### src/rtl/program_fetch_unit.sv
// Instruction fetch sequencer: owns the PC, drives program memory, registers
// the fetched word towards the execute stage, runs the cyclic PLC scan and
// guards each scan with an instruction-count watchdog.
module program_fetch_unit #(
  parameter int              IA_W      = 16,
  parameter int              ID_W      = 24,
  parameter logic [ID_W-1:0] END_WORD  = 24'hFFFFFF,
  parameter int              WDT_LIMIT = 65535
) (
  input  logic            CLK,
  input  logic            RST,
  input  logic            START,
  input  logic            STOP,
  output logic [IA_W-1:0] A,
  input  logic [ID_W-1:0] DQ,
  output logic [ID_W-1:0] IR_Q,
  output logic [IA_W-1:0] IR_PC,
  output logic            IR_VALID,
  input  logic            IR_READY,
  input  logic            JMP,
  input  logic [IA_W-1:0] JMP_ADDR,
  output logic            SCAN_DONE,
  output logic [15:0]     SCAN_CNT,
  output logic            BUSY,
  output logic            FAULT
);

  localparam int WDT_W = $clog2(WDT_LIMIT + 1);

  typedef enum logic [1:0] {S_IDLE, S_RUN, S_FAULT} state_t;

  state_t           state;
  logic [IA_W-1:0]  pc;
  logic [WDT_W-1:0] wdt;
  logic [WDT_W-1:0] wdt_inc;
  logic             ld;
  logic             is_end;
  logic             wdt_trip;

  assign A        = pc;
  // The IR slot can take a new word when empty or being drained this cycle.
  assign ld       = !IR_VALID || IR_READY;
  assign is_end   = (DQ == END_WORD);
  assign wdt_inc  = wdt + 1'b1;
  // Trip on the issue that would bring the count up to the limit, so at most
  // WDT_LIMIT-1 instructions are issued in one scan.
  assign wdt_trip = (wdt_inc == WDT_W'(WDT_LIMIT));

  // Scan sequencer: state, PC, instruction register, scan counter, watchdog.
  always_ff @(posedge CLK or posedge RST) begin
    if (RST) begin
      state     <= S_IDLE;
      pc        <= '0;
      wdt       <= '0;
      IR_Q      <= '0;
      IR_PC     <= '0;
      IR_VALID  <= 1'b0;
      SCAN_DONE <= 1'b0;
      SCAN_CNT  <= '0;
      BUSY      <= 1'b0;
      FAULT     <= 1'b0;
    end else begin
      SCAN_DONE <= 1'b0;
      case (state)
        S_IDLE, S_FAULT: begin
          // STOP is meaningless here; only START resumes from address 0.
          if (START) begin
            state <= S_RUN;
            pc    <= '0;
            wdt   <= '0;
            FAULT <= 1'b0;
            BUSY  <= 1'b1;
          end
        end
        S_RUN: begin
          if (STOP) begin
            state    <= S_IDLE;
            IR_VALID <= 1'b0;
            BUSY     <= 1'b0;
          end else if (START) begin
            pc       <= '0;
            wdt      <= '0;
            IR_VALID <= 1'b0;
          end else if (JMP) begin
            // Flush: the word already in IR belongs to the untaken path.
            pc       <= JMP_ADDR;
            IR_VALID <= 1'b0;
          end else if (ld) begin
            if (is_end) begin
              // END word is consumed here and never handed downstream.
              pc        <= '0;
              wdt       <= '0;
              IR_VALID  <= 1'b0;
              SCAN_DONE <= 1'b1;
              SCAN_CNT  <= SCAN_CNT + 16'd1;
            end else if (wdt_trip) begin
              state    <= S_FAULT;
              IR_VALID <= 1'b0;
              BUSY     <= 1'b0;
              FAULT    <= 1'b1;
            end else begin
              IR_Q     <= DQ;
              IR_PC    <= pc;
              IR_VALID <= 1'b1;
              pc       <= pc + 1'b1;
              wdt      <= wdt_inc;
            end
          end
        end
        default: begin
          state    <= S_IDLE;
          IR_VALID <= 1'b0;
          BUSY     <= 1'b0;
        end
      endcase
    end
  end

endmodule
### config.mk
export PLATFORM = asap7
export DESIGN_NAME = program_fetch_unit
export DESIGN_NICKNAME = d
export VERILOG_FILES = /design/src/rtl/program_fetch_unit.sv
export SDC_FILE = /design/constraint.sdc
export NUM_CORES = 1
export LEC_CHECK = 0
export BUFFER_PORTS_ARGS = -buffer_cell BUFx2_ASAP7_75t_R
export CAP_MARGIN = 20
export CORE_UTILIZATION = 56
export CORNER = WC
export DETAILED_ROUTE_END_ITERATION = 6
export GPL_TIMING_DRIVEN = 0
export PLACE_DENSITY = 0.82
export SLEW_MARGIN = 20
export SYNTH_ARGS = -nofsm -noshare
export SYNTH_HDL_FRONTEND = slang
export SYNTH_SLANG_ARGS = --single-unit
### constraint.sdc
# times in ps, capacitances in fF
create_clock -name CLK -period 807 [get_ports CLK]
set_input_delay 80.7 -clock CLK [delete_from_list [all_inputs] [get_ports CLK]]
set_output_delay 80.7 -clock CLK [all_outputs]
set_load 2 [all_outputs]
==> metrics.md, run 1 <==
| Metric | Value |
|---|---|
| Post-layout util | a little over 70% |
| Max Clock Freq | 1450 MHz |
| Die Y-Extent | approximately 14 um |
| Yosys reg bits | 93 |
| CTS Hold Buffers Added | 1 |
| PwrDens | about 4400 nW/um^2 |
| Initial DRC count | 112 |
| Leakage | 952 nW |
| Outcome | complete, no violations |
| Count leader, synth | DFFASRHQNx1 |
| Dpl cell area | around 91 sq um |
| Worst-Margin Slew | between 100 and 150 ps |
| Critical Path Sink Type | flop |
| Worst-Skew Late Latency | 95 ps |
| Root buffer cell | BUFx4 |
| Reg power frac | about two fifths |
| Overflow after GRT | 0 |
| Post-synthesis async set-or-reset flop share | 100% |
| Drt first pass iters | 4 |
| Die Span X | 13.6 um |
| # nets final | ~810 |
| Final period utilization | between 80% and 90% |
| Setup Buffers After CTS | 0 |
| Starting density of the core | between 50 and 60% |
| # IOs | around 120 |
| WL/cell | 1.90 um |
| CP required | slightly below 900 ps |
| DRT Wirelength | approximately 1.6 mm |
| CTS resizes | 0 |
| Pwr Total | 0.408 mW |
| Crit path DAT | 759 ps |
| Rel. slew slack | slightly above 60% |
| Worst slack at placement | about 130 ps |
| Num Clock Sinks | just over 90 |
| RePlAce Congestion | 0.589 |
| M2 wire length | between 500 and 600 um |
| Worst min-delay path category | input port to flop |
| Post-synthesis sequential area ratio | a little under half |
| Int Pwr | 0.256 mW |
| H-tree depth | 3 |
| Placed cell count | about 840 |
| Vias/cell | ~7 |
| Post-Syn Area | approximately 75 sq um |
| Number of CTS-inserted buffers | 9 |
| M3 wire length | 820 um |
| Hpwl dp | ~1.2 mm |
| Syn. warnings | 1 |
| Switch Pwr | ~0.15 mW |
| GRT Overall Usage | 11.0% |
| Tmin final | 692 ps |
| Worst Setup Start Kind | flop |
| Worst Setup Slack, final | between 100 and 150 ps |
| Largest cells by area after synthesis | DFFASRHQNx1, OA21x2, INVx1 |
| Synth top cells by count | DFFASRHQNx1, INVx1, OA21x2 |
| Gate power share | 45.6% |
| Sum Neg Setup Slack | 0 ps |
| Fin cells | roughly 850 |
| DRC | 0 |
| RSZ-0062 raised after global routing | false |
| Area grow syn2layout | 24.0% |
| Ant. Diodes | 0 |
| Top FF cell, synth | DFFASRHQNx1 |
| Max Slew Vio Count | 0 |
| DR vias | roughly 5,800 |
| Post-synthesis cell type count | 34 |
| Row cnt | 42 |
| CTS Buffer Depth | 2 |
| Mapped Cells | around 540 |
| Largest net degree at the start of global routing | 32 |
| Global-route wire length before repair | approximately 2.6 mm |
| Worst-path clk slew | between 40 and 50 ps |
| Hold Vio Cnt, Final | 0 |
| Kind of critical path | flop to flop |
| Layout cell share with drive strength beyond 1 | a little under two fifths |
| IO buf count | 120 |
| TritonCTS clock tree | done |
| Clk_skew | about 6.6 ps |
| MaxCap Viol Count | 0 |
| Net Sw Frac | a little under two fifths |
| Fin area | about 93 sq um |
| Syn Area/Cell | 0.140 sq um |
| Core area | roughly 130 sq um |
| Hold_ws | between 15 and 20 ps |
| Die area | between 150 and 200 sq um |
| Maximum vdd drop | around 0.0017 V |
| Worst-path maximum fanout | 10 |
| # setup viols final | 0 |
| DRT antenna net count | 0 |
| Vias in the first global route | approximately 5,500 |
| Routed wl M4 | approximately 180 um |
| Synth area leader | DFFASRHQNx1 |
| Clk pwr share | about 15% |
| Synth top area share | approximately 47% |
## final cells by class
type	instances	area, sq um
Fill cell	666	37.9
Sequential cell	93	35.3
Multi-Input combinational cell	323	33.6
Timing Repair Buffer	124	9.78
Inverter	92	4.07
Tie cell	93	4.07
Tap cell	84	2.45
Buffer	27	2.25
Clock buffer	13	1.55
Clock inverter	2	0.190
## critical path, stage by stage (launching register included)
cell         delay, ps
DFFASRHQNx1        133
OR4x1               75
BUFx3               47
OA21x2              45
OR4x1               65
OR5x1               98
NAND3x1             61
BUFx3               63
OR2x2               41
OA21x2              30
## power by group through the flow
stage	Clock (mW)	Sequential, mW	Combinational, mW
final	0.0631	0.159	0.186
after global routing	0.0670	0.161	0.195
after CTS	0.0637	0.159	0.187
after detailed placement	0	0.162	0.186
after global placement	0	0.162	0.182
after floorplan	0	0.159	0.133
## sequential cells by signal, indices dropped and copies added (netlist names)
register,cells
A,16
FAULT,1
IR_PC,16
IR_Q,24
IR_VALID,1
SCAN_CNT,16
SCAN_DONE,1
state,2
wdt,16
## routing by layer
metal	vias up	part of all wire (%)	track usage (%)
M1	2166	-	-
M2	3124	33	23.7
M3	429	51	22.8
M4	103	11	3.60
M5	0	5.0	3.93
M6	0	0	0
M7	-	0	0
## layout by cell type, fill, tap and decap left out, types with 16 or more instances in the layout
cell type and n:
BUFx2 138, DFFASRHQNx1 93, TIEHIx1 93, INVx1 91
OA21x2 59, AO21x1 31, OR2x2 30, NAND2x1 28
OR3x1 21, NOR2x1 17, OAI21x1 17, XNOR2x2 16
## cells by family (layout without fill, tap and decap cells)
group                  Yosys count  count (layout)  synth area share, %
XOR/XNOR                        16              16                 3.41
AO/OA/AOI/OAI                  145             145                 20.9
flip-flops                      93              93                 46.9
AND/OR/NAND/NOR                162             162                 20.4
other                            1              93               0.0582
buffers and inverters          119             258                 8.34
## worst paths after layout
kind                            slack, ps           startpoint  cells past startpoint                  endpoint
worst max-delay path                  115   wdt[2]$_DFFE_PP0P_                      9       IR_Q[1]$_DFFE_PP0P_
worst min-delay path                   16                START                      2      state[1]$_DFFE_PP0P_
worst max register to register        115   wdt[2]$_DFFE_PP0P_                      9       IR_Q[1]$_DFFE_PP0P_
worst min register to register         91  wdt[15]$_DFFE_PP0P_                      1       wdt[15]$_DFFE_PP0P_
max in group asynchronous             662                  RST                      5      IR_PC[5]$_DFFE_PP0P_
min in group asynchronous              20                  RST                      3  SCAN_CNT[15]$_DFFE_PP0P_
No activity file was read; power rests on OpenSTA's default activity.
==> inputs of run 2 (changes only) <==
--- a/config.mk
+++ b/config.mk
@@ -7,11 +7,12 @@
 export LEC_CHECK = 0
 export BUFFER_PORTS_ARGS = -buffer_cell BUFx2_ASAP7_75t_R
 export CAP_MARGIN = 20
-export CORE_UTILIZATION = 56
+export CORE_MARGIN = 2
+export CORE_UTILIZATION = 51
 export CORNER = WC
 export DETAILED_ROUTE_END_ITERATION = 6
 export GPL_TIMING_DRIVEN = 0
-export PLACE_DENSITY = 0.82
+export PLACE_DENSITY = 0.79
 export SLEW_MARGIN = 20
 export SYNTH_ARGS = -nofsm -noshare
 export SYNTH_HDL_FRONTEND = slang
==> constraint.sdc (replaced) <==
# times in ps, capacitances in fF
create_clock -name CLK -period 620 [get_ports CLK]
set_input_delay 62 -clock CLK [delete_from_list [all_inputs] [get_ports CLK]]
set_output_delay 62 -clock CLK [all_outputs]
set_load 2 [all_outputs]
==> run 2 against run 1 <==
Compared with the run above: the flow now finishes with violations (setup timing); first-iteration DRC count decreased by 5.4%; register-to-register slack worse by 120 ps; critical endpoint is now wdt[14]$_DFFE_PP0P_; die area increased by 41%; highest routed layer unchanged; wire length rose by 13%; via count grew 3.4%; combinational power is 40% higher; sequential power is 29% higher; global-route usage down 2.8 points; clock power up 23%; largest cell class unchanged.
==> metrics.md, run 2 (synthesis results as in run 1) <==
| Metric | Value |
|---|---|
| Outcome | finished with violations |
| Failing checks | setup timing |
| Starting density of the core | a little over half |
| Overflow after GRT | 0 |
| MaxCap Viol Count | 0 |
| RSZ-0062 raised after global routing | true |
| Maximum vdd drop | between 0.0015 and 0.002 V |
| Fill cells | ~750 |
| Worst-Skew Late Latency | 98 ps |
| Hold path cells | 3 |
| M2 wire length | 595 um |
| Global-route wire length before repair | between 2 and 3 mm |
| DRT Wirelength | between 1.5 and 2 mm |
| Drt first pass iters | 4 |
| WL/cell | around 2.1 um |
| Critical Path Sink Type | flop |
| Die area | between 200 and 300 sq um |
| M3 wire length | 910 um |
| Commonest cells after routing, fill and taps aside | BUFx2, DFFASRHQNx1, TIEHIx1 |
| Biggest register | IR_Q |
| # nets final | between 800 and 900 |
| Row cnt | 44 |
| Tmin final | 627 ps |
| DRT antenna net count | 0 |
| PwrDens | about 5600 nW/um^2 |
| Initial DRC count | 106 |
| Fin cells | about 900 |
| CTS Buffer Depth | 2 |
| Worst min-delay path category | input port to flop |
| H-tree depth | 3 |
| Worst-path clk slew | about 44 ps |
| IO buf count | 120 |
| CP required | about 700 ps |
| R2r endpoint | wdt[14]$_DFFE_PP0P_ |
| DR vias | ~6,000 |
| # setup viols final | 8 |
| Die Span X | approximately 16 um |
| Sequential cell area | around 35 sq um |
| Leakage | roughly 1000 nW |
| Die Y-Extent | 16.1 um |
| Largest net degree at the start of global routing | 32 |
| Ant. Diodes | 0 |
| DRC | 0 |
| Footprint of the multi-input gates | about 34 sq um |
| Kind of critical path | flop to flop |
| Critical R2R Launch | wdt[1]$_DFFE_PP0P_ |
| Placed cell count | ~840 |
| Final period utilization | 101% |
| Vias/cell | around 6.8 |
| R2R cell count | 10 |
| Num Clock Sinks | a little over 90 |
| Pwr Total | between 0.5 and 0.6 mW |
| Area grow syn2layout | 28.1% |
| Root buffer cell | BUFx4 |
| Max Clock Freq | 1590 MHz |
| Rel. slew slack | between 50% and 60% |
| Clk_skew | roughly 8.3 ps |
| Worst R2R Setup Slack | -7 ps |
| TritonCTS clock tree | done |
| Hpwl dp | approximately 1.4 mm |
| Max FFs per register | 24 |
| Hold Vio Cnt, Final | 0 |
| Crit path from | wdt[1]$_DFFE_PP0P_ |
| Layout cell share with drive strength beyond 1 | between 40% and 50% |
| Worst Setup Slack, final | -7.13 ps |
| Crit path DAT | 695 ps |
| Core area | between 100 and 150 sq um |
| Routed wl M4 | 201 um |
| Number of CTS-inserted buffers | 9 |
| Worst Setup Start Kind | flop |
| Worst-path maximum fanout | 5 |
| Max Slew Vio Count | 0 |
| Commonest non-fill, non-tap cell in the layout | BUFx2 |
| Worst-Margin Slew | approximately 130 ps |
| RePlAce Congestion | between 0.5 and 0.6 |
| # IOs | 122 |
| Worst hold path startpoint | JMP_ADDR[1] |
| Vias in the first global route | roughly 5,600 |
| GRT Overall Usage | under 10% |
| WHS Endpoint | A[1]$_DFFE_PP0P_ |
## run 2: cell count changes in the layout (fill, tap and decap cells not counted), sizes merged
cell	before	now
BUF	164	190
INV	94	96
## run 2: final cells by class
class / instances / area share, %
sequential: 93 / 36.6
clock inverter: 4 / 0.409
timing repair buffer: 153 / 12.8
tie: 93 / 4.22
clock buffer: 11 / 1.24
inverter: 92 / 4.22
buffer: 26 / 2.82
multi-input combinational: 323 / 35.0
tap: 88 / 2.67
## run 2: worst max-delay path, stage by stage (launching register included)
cell and delay (ps):
DFFASRHQNx1 111, OR4x1 70, BUFx2 36, OR3x1 53
XNOR2x2 46, OR5x1 101, BUFx3 45, AOI22x1 30
BUFx3 44, AO21x1 27, OA21x2 32
## run 2: worst max-delay path by stage
stage / end / slack (ps) / cells past startpoint
2_1_floorplan: A[0]$_DFFE_PP0P_ / 2 / 10
3_3_place_gp: wdt[6]$_DFFE_PP0P_ / -37 / 9
3_5_place_dp: wdt[2]$_DFFE_PP0P_ / -37 / 9
4_1_cts: IR_Q[19]$_DFFE_PP0P_ / -8 / 8
5_1_grt: wdt[14]$_DFFE_PP0P_ / -22 / 10
6_report: wdt[14]$_DFFE_PP0P_ / -7 / 10
## run 2: through the flow
stage	hold slack, ps	util (%)	cell area [sq um]	setup TNS [ps]	setup WS (ps)
final	13.7	67.3	96.3	-28.3	-7.13
after global routing	5.11	67.3	96.3	-531	-21.9
after CTS	11.2	66.1	94.6	-82.6	-7.63
after detailed placement	86.7	64.0	91.5	-1318	-36.7
after global placement	90.2	63.3	90.6	-2886	-36.6
after floorplan	86.7	-	79.3	0	1.55
## run 2: power breakdown
group	total, mW	switching (mW)	internal, mW	leakage [nW]
Combinational	0.261	0.132	0.127	792
Clock	0.0779	0.0477	0.0302	26.8
Sequential	0.205	0.0251	0.180	207
## run 2: what timing repair did
item,in CTS,in global routing
hold buffers,3,0
setup buffers,14,10
pin swaps,6,8
cloned,1,2
resized for setup,3,19
setup endpoints to repair,65,57
endpoints found under the hold margin,20,0
## run 2: metal layers
| layer | up-vias | GRT usage [%] | share of wire (%) |
|---|---|---|---|
| M1 | 2221 | - | - |
| M2 | 3269 | 16.8 | 33 |
| M3 | 432 | 16.7 | 50 |
| M4 | 97 | 2.71 | 11 |
| M5 | 0 | 3.83 | 6.0 |
| M6 | 0 | 0 | 0 |
| M7 | - | 0 | 0 |
==> inputs of run 3 (changes only) <==
--- a/config.mk
+++ b/config.mk
@@ -7,12 +7,14 @@
 export LEC_CHECK = 0
 export BUFFER_PORTS_ARGS = -buffer_cell BUFx2_ASAP7_75t_R
 export CAP_MARGIN = 20
+export CORE_ASPECT_RATIO = 0.75
 export CORE_MARGIN = 2
 export CORE_UTILIZATION = 51
 export CORNER = WC
 export DETAILED_ROUTE_END_ITERATION = 6
 export GPL_TIMING_DRIVEN = 0
 export PLACE_DENSITY = 0.79
+export SKIP_LAST_GASP = 1
 export SLEW_MARGIN = 20
 export SYNTH_ARGS = -nofsm -noshare
 export SYNTH_HDL_FRONTEND = slang
==> run 3 against run 2 <==
Compared with the run above: the run now ends clean; via count up 0.33%; design area down 0.26%; non-clock buffer count down 9; global-route usage up 0.084 points; sequential share of layout area up 0.094 points; die area up 0.39%; combinational power about the same; power up 0.35%.
==> metrics.md, run 3 (synthesis results as in run 1) <==
| Metric | Value |
|---|---|
| Outcome | complete, no violations |
| Row cnt | 38 |
| Max Clock Freq | 1620 MHz |
| Commonest non-fill, non-tap cell in the layout | BUFx2 |
| DR vias | slightly above 6,000 |
| Initial DRC count | around 130 |
| Worst-path maximum fanout | 6 |
| Fin area | around 96 sq um |
| DRT antenna net count | 0 |
| Worst Setup Start Kind | flop |
| Final period utilization | between 90 and 100% |
| Commonest cells after routing, fill and taps aside | BUFx2, DFFASRHQNx1, TIEHIx1 |
| RSZ-0062 raised after global routing | true |
| CP Cell Sequence | BUFx6f > OR4x1 > OR5x1 > OR4x1 > OR5x2 > AO21x1 > BUFx6f > NAND2x2 > BUFx6f > AO22x2 |
| Routed wl M4 | approximately 180 um |
| Ant. Diodes | 0 |
| CP required | slightly below 700 ps |
| Worst min-delay path category | input port to flop |
| Switch Pwr | just over 0.2 mW |
| Critical-path top delay cell | OR5x2 |
| Die Span X | between 15 and 20 um |
| Overflow after GRT | 0 |
| Die Y-Extent | about 15 um |
| Maximum vdd drop | 0.00210 V |
| Root buffer cell | BUFx4 |
| PwrDens | between 5000 and 6000 nW/um^2 |
| Critical Path Sink Type | flop |
| Worst-path clk slew | about 44 ps |
| Critical R2R Launch | wdt[4]$_DFFE_PP0P_ |
| M3 wire length | slightly below 900 um |
| # IOs | around 120 |
| RePlAce Congestion | about 0.55 |
| Area grow syn2layout | 27.8% |
| Core area | between 100 and 150 sq um |
| MaxCap Viol Count | 0 |
| Max layer used | M5 |
| Worst-Skew Late Latency | between 90 and 100 ps |
| Largest net degree at the start of global routing | 27 |
| Layout cell share with drive strength beyond 1 | between 40% and 50% |
| Num Clock Sinks | between 90 and 100 |
| Clk_skew | around 8 ps |
| IO buf count | 120 |
| Starting density of the core | between 50% and 60% |
| M2 wire length | ~670 um |
| Drt first pass iters | 4 |
| Worst path max stage delay | about 110 ps |
| H-tree depth | 3 |
| Kind of critical path | flop to flop |
| DRC | 0 |
| Net Sw Frac | between 30% and 40% |
| # nets final | around 830 |
| Worst-Margin Slew | roughly 130 ps |
| Die area | 261 sq um |
| Int Pwr | 0.337 mW |
| Hold Vio Cnt, Final | 0 |
| Vias in the first global route | around 5,400 |
| Reg power frac | approximately 38% |
| DRT Wirelength | ~1.8 mm |
| GRT Overall Usage | 8.29% |
| # setup viols final | 0 |
| Max Slew Vio Count | 0 |
| Leakage | 1030 nW |
| Clk pwr share | about 15% |
| Number of CTS-inserted buffers | 9 |
| Tmin final | 618 ps |
| Hpwl dp | roughly 1.4 mm |
| Rel. slew slack | 59.3% |
| Crit path from | wdt[4]$_DFFE_PP0P_ |
| Max FFs per register | 24 |
| Biggest register | IR_Q |
| Pwr Total | around 0.55 mW |
| Vias/cell | roughly 7 |
| TritonCTS clock tree | done |
| Crit path top cell by count | BUFx6f |
| WL/cell | ~2.1 um |
| Global-route wire length before repair | between 2 and 3 mm |
| Crit path DAT | just under 700 ps |
| Sum Neg Setup Slack | 0 ps |
| Dpl cell area | 91.2 sq um |
| Gate power share | a little under half |
| CTS Buffer Depth | 2 |
| Worst hold path startpoint | JMP_ADDR[9] |
run 3: changes by cell type in the layout (fill, tap and decap cells not counted), sizes merged:
| cell | before | now |
|---|---|---|
| BUF | 190 | 181 |
| CKINVDC | 0 | 1 |
run 3: power groups by stage:
| stage | clock [mW] | sequential, mW | combinational (mW) |
|---|---|---|---|
| after CTS | 0.0814 | 0.204 | 0.258 |
| after global routing | 0.0859 | 0.207 | 0.274 |
| after global placement | 0 | 0.210 | 0.241 |
| after floorplan | 0 | 0.207 | 0.174 |
| after detailed placement | 0 | 0.210 | 0.245 |
| final | 0.0800 | 0.204 | 0.261 |
run 3: worst paths after layout:
| kind | endpoint | depth (start not counted) | slack, ps |
|---|---|---|---|
| setup reg to reg | A[12]$_DFFE_PP0P_ | 10 | 2 |
| min in group asynchronous | IR_Q[18]$_DFFE_PP0P_ | 4 | 32 |
| setup / recovery | A[12]$_DFFE_PP0P_ | 10 | 2 |
| hold reg to reg | wdt[15]$_DFFE_PP0P_ | 1 | 96 |
| max in group asynchronous | IR_PC[2]$_DFFE_PP0P_ | 7 | 405 |
| hold / removal | A[9]$_DFFE_PP0P_ | 3 | 16 |
run 3: cell type report:
| cell class | count | area [sq um] |
|---|---|---|
| clock inverter | 5 | 0.744 |
| inverter | 92 | 4.07 |
| fill | 748 | 46.9 |
| tap | 76 | 2.22 |
| sequential | 93 | 35.3 |
| clock buffer | 11 | 1.17 |
| buffer | 26 | 3.02 |
| multi-input combinational | 323 | 34.0 |
| timing repair buffer | 144 | 11.5 |
| tie | 93 | 4.07 |
run 3: routing by layer:
metal / up-vias / GRT usage [%]
M4: 99 / 2.22
M6: 0 / 0
M5: 0 / 3.30
M3: 421 / 16.6
M1: 2204 / -
M2: 3315 / 18.5
M7: - / 0
run 3: critical path, delay by kind of cell, from the launching register on:
kind                   cells  cell delay (ps)
and+or+nand+nor            5              315
AOI/OAI and AO/OA          2               76
DFF                        1               99
buffers and inverters      3              100
run 3: metrics by stage:
| step | cells | setup WS (ps) | hold WS (ps) | utilization (%) |
|---|---|---|---|---|
| after CTS | 862 | 2.10 | 2.69 | 66.6 |
| after global placement | 824 | -37.8 | 91.8 | 63.1 |
| after global routing | 863 | -11.8 | 7.03 | 67.2 |
| final | 863 | 2.07 | 15.6 | 67.2 |
| after detailed placement | 827 | -43.9 | 92.0 | 63.8 |
| after floorplan | 628 | 1.55 | 86.7 | - |
run 3: timing repair:
item | in CTS | in global routing
setup endpoints to repair | 68 | 53
gates cloned | 1 | 0
hold buffers | 2 | 1
gates resized for setup | 10 | 18
pin swaps | 9 | 5
endpoints found under the hold margin | 24 | 3
setup buffers | 17 | 0
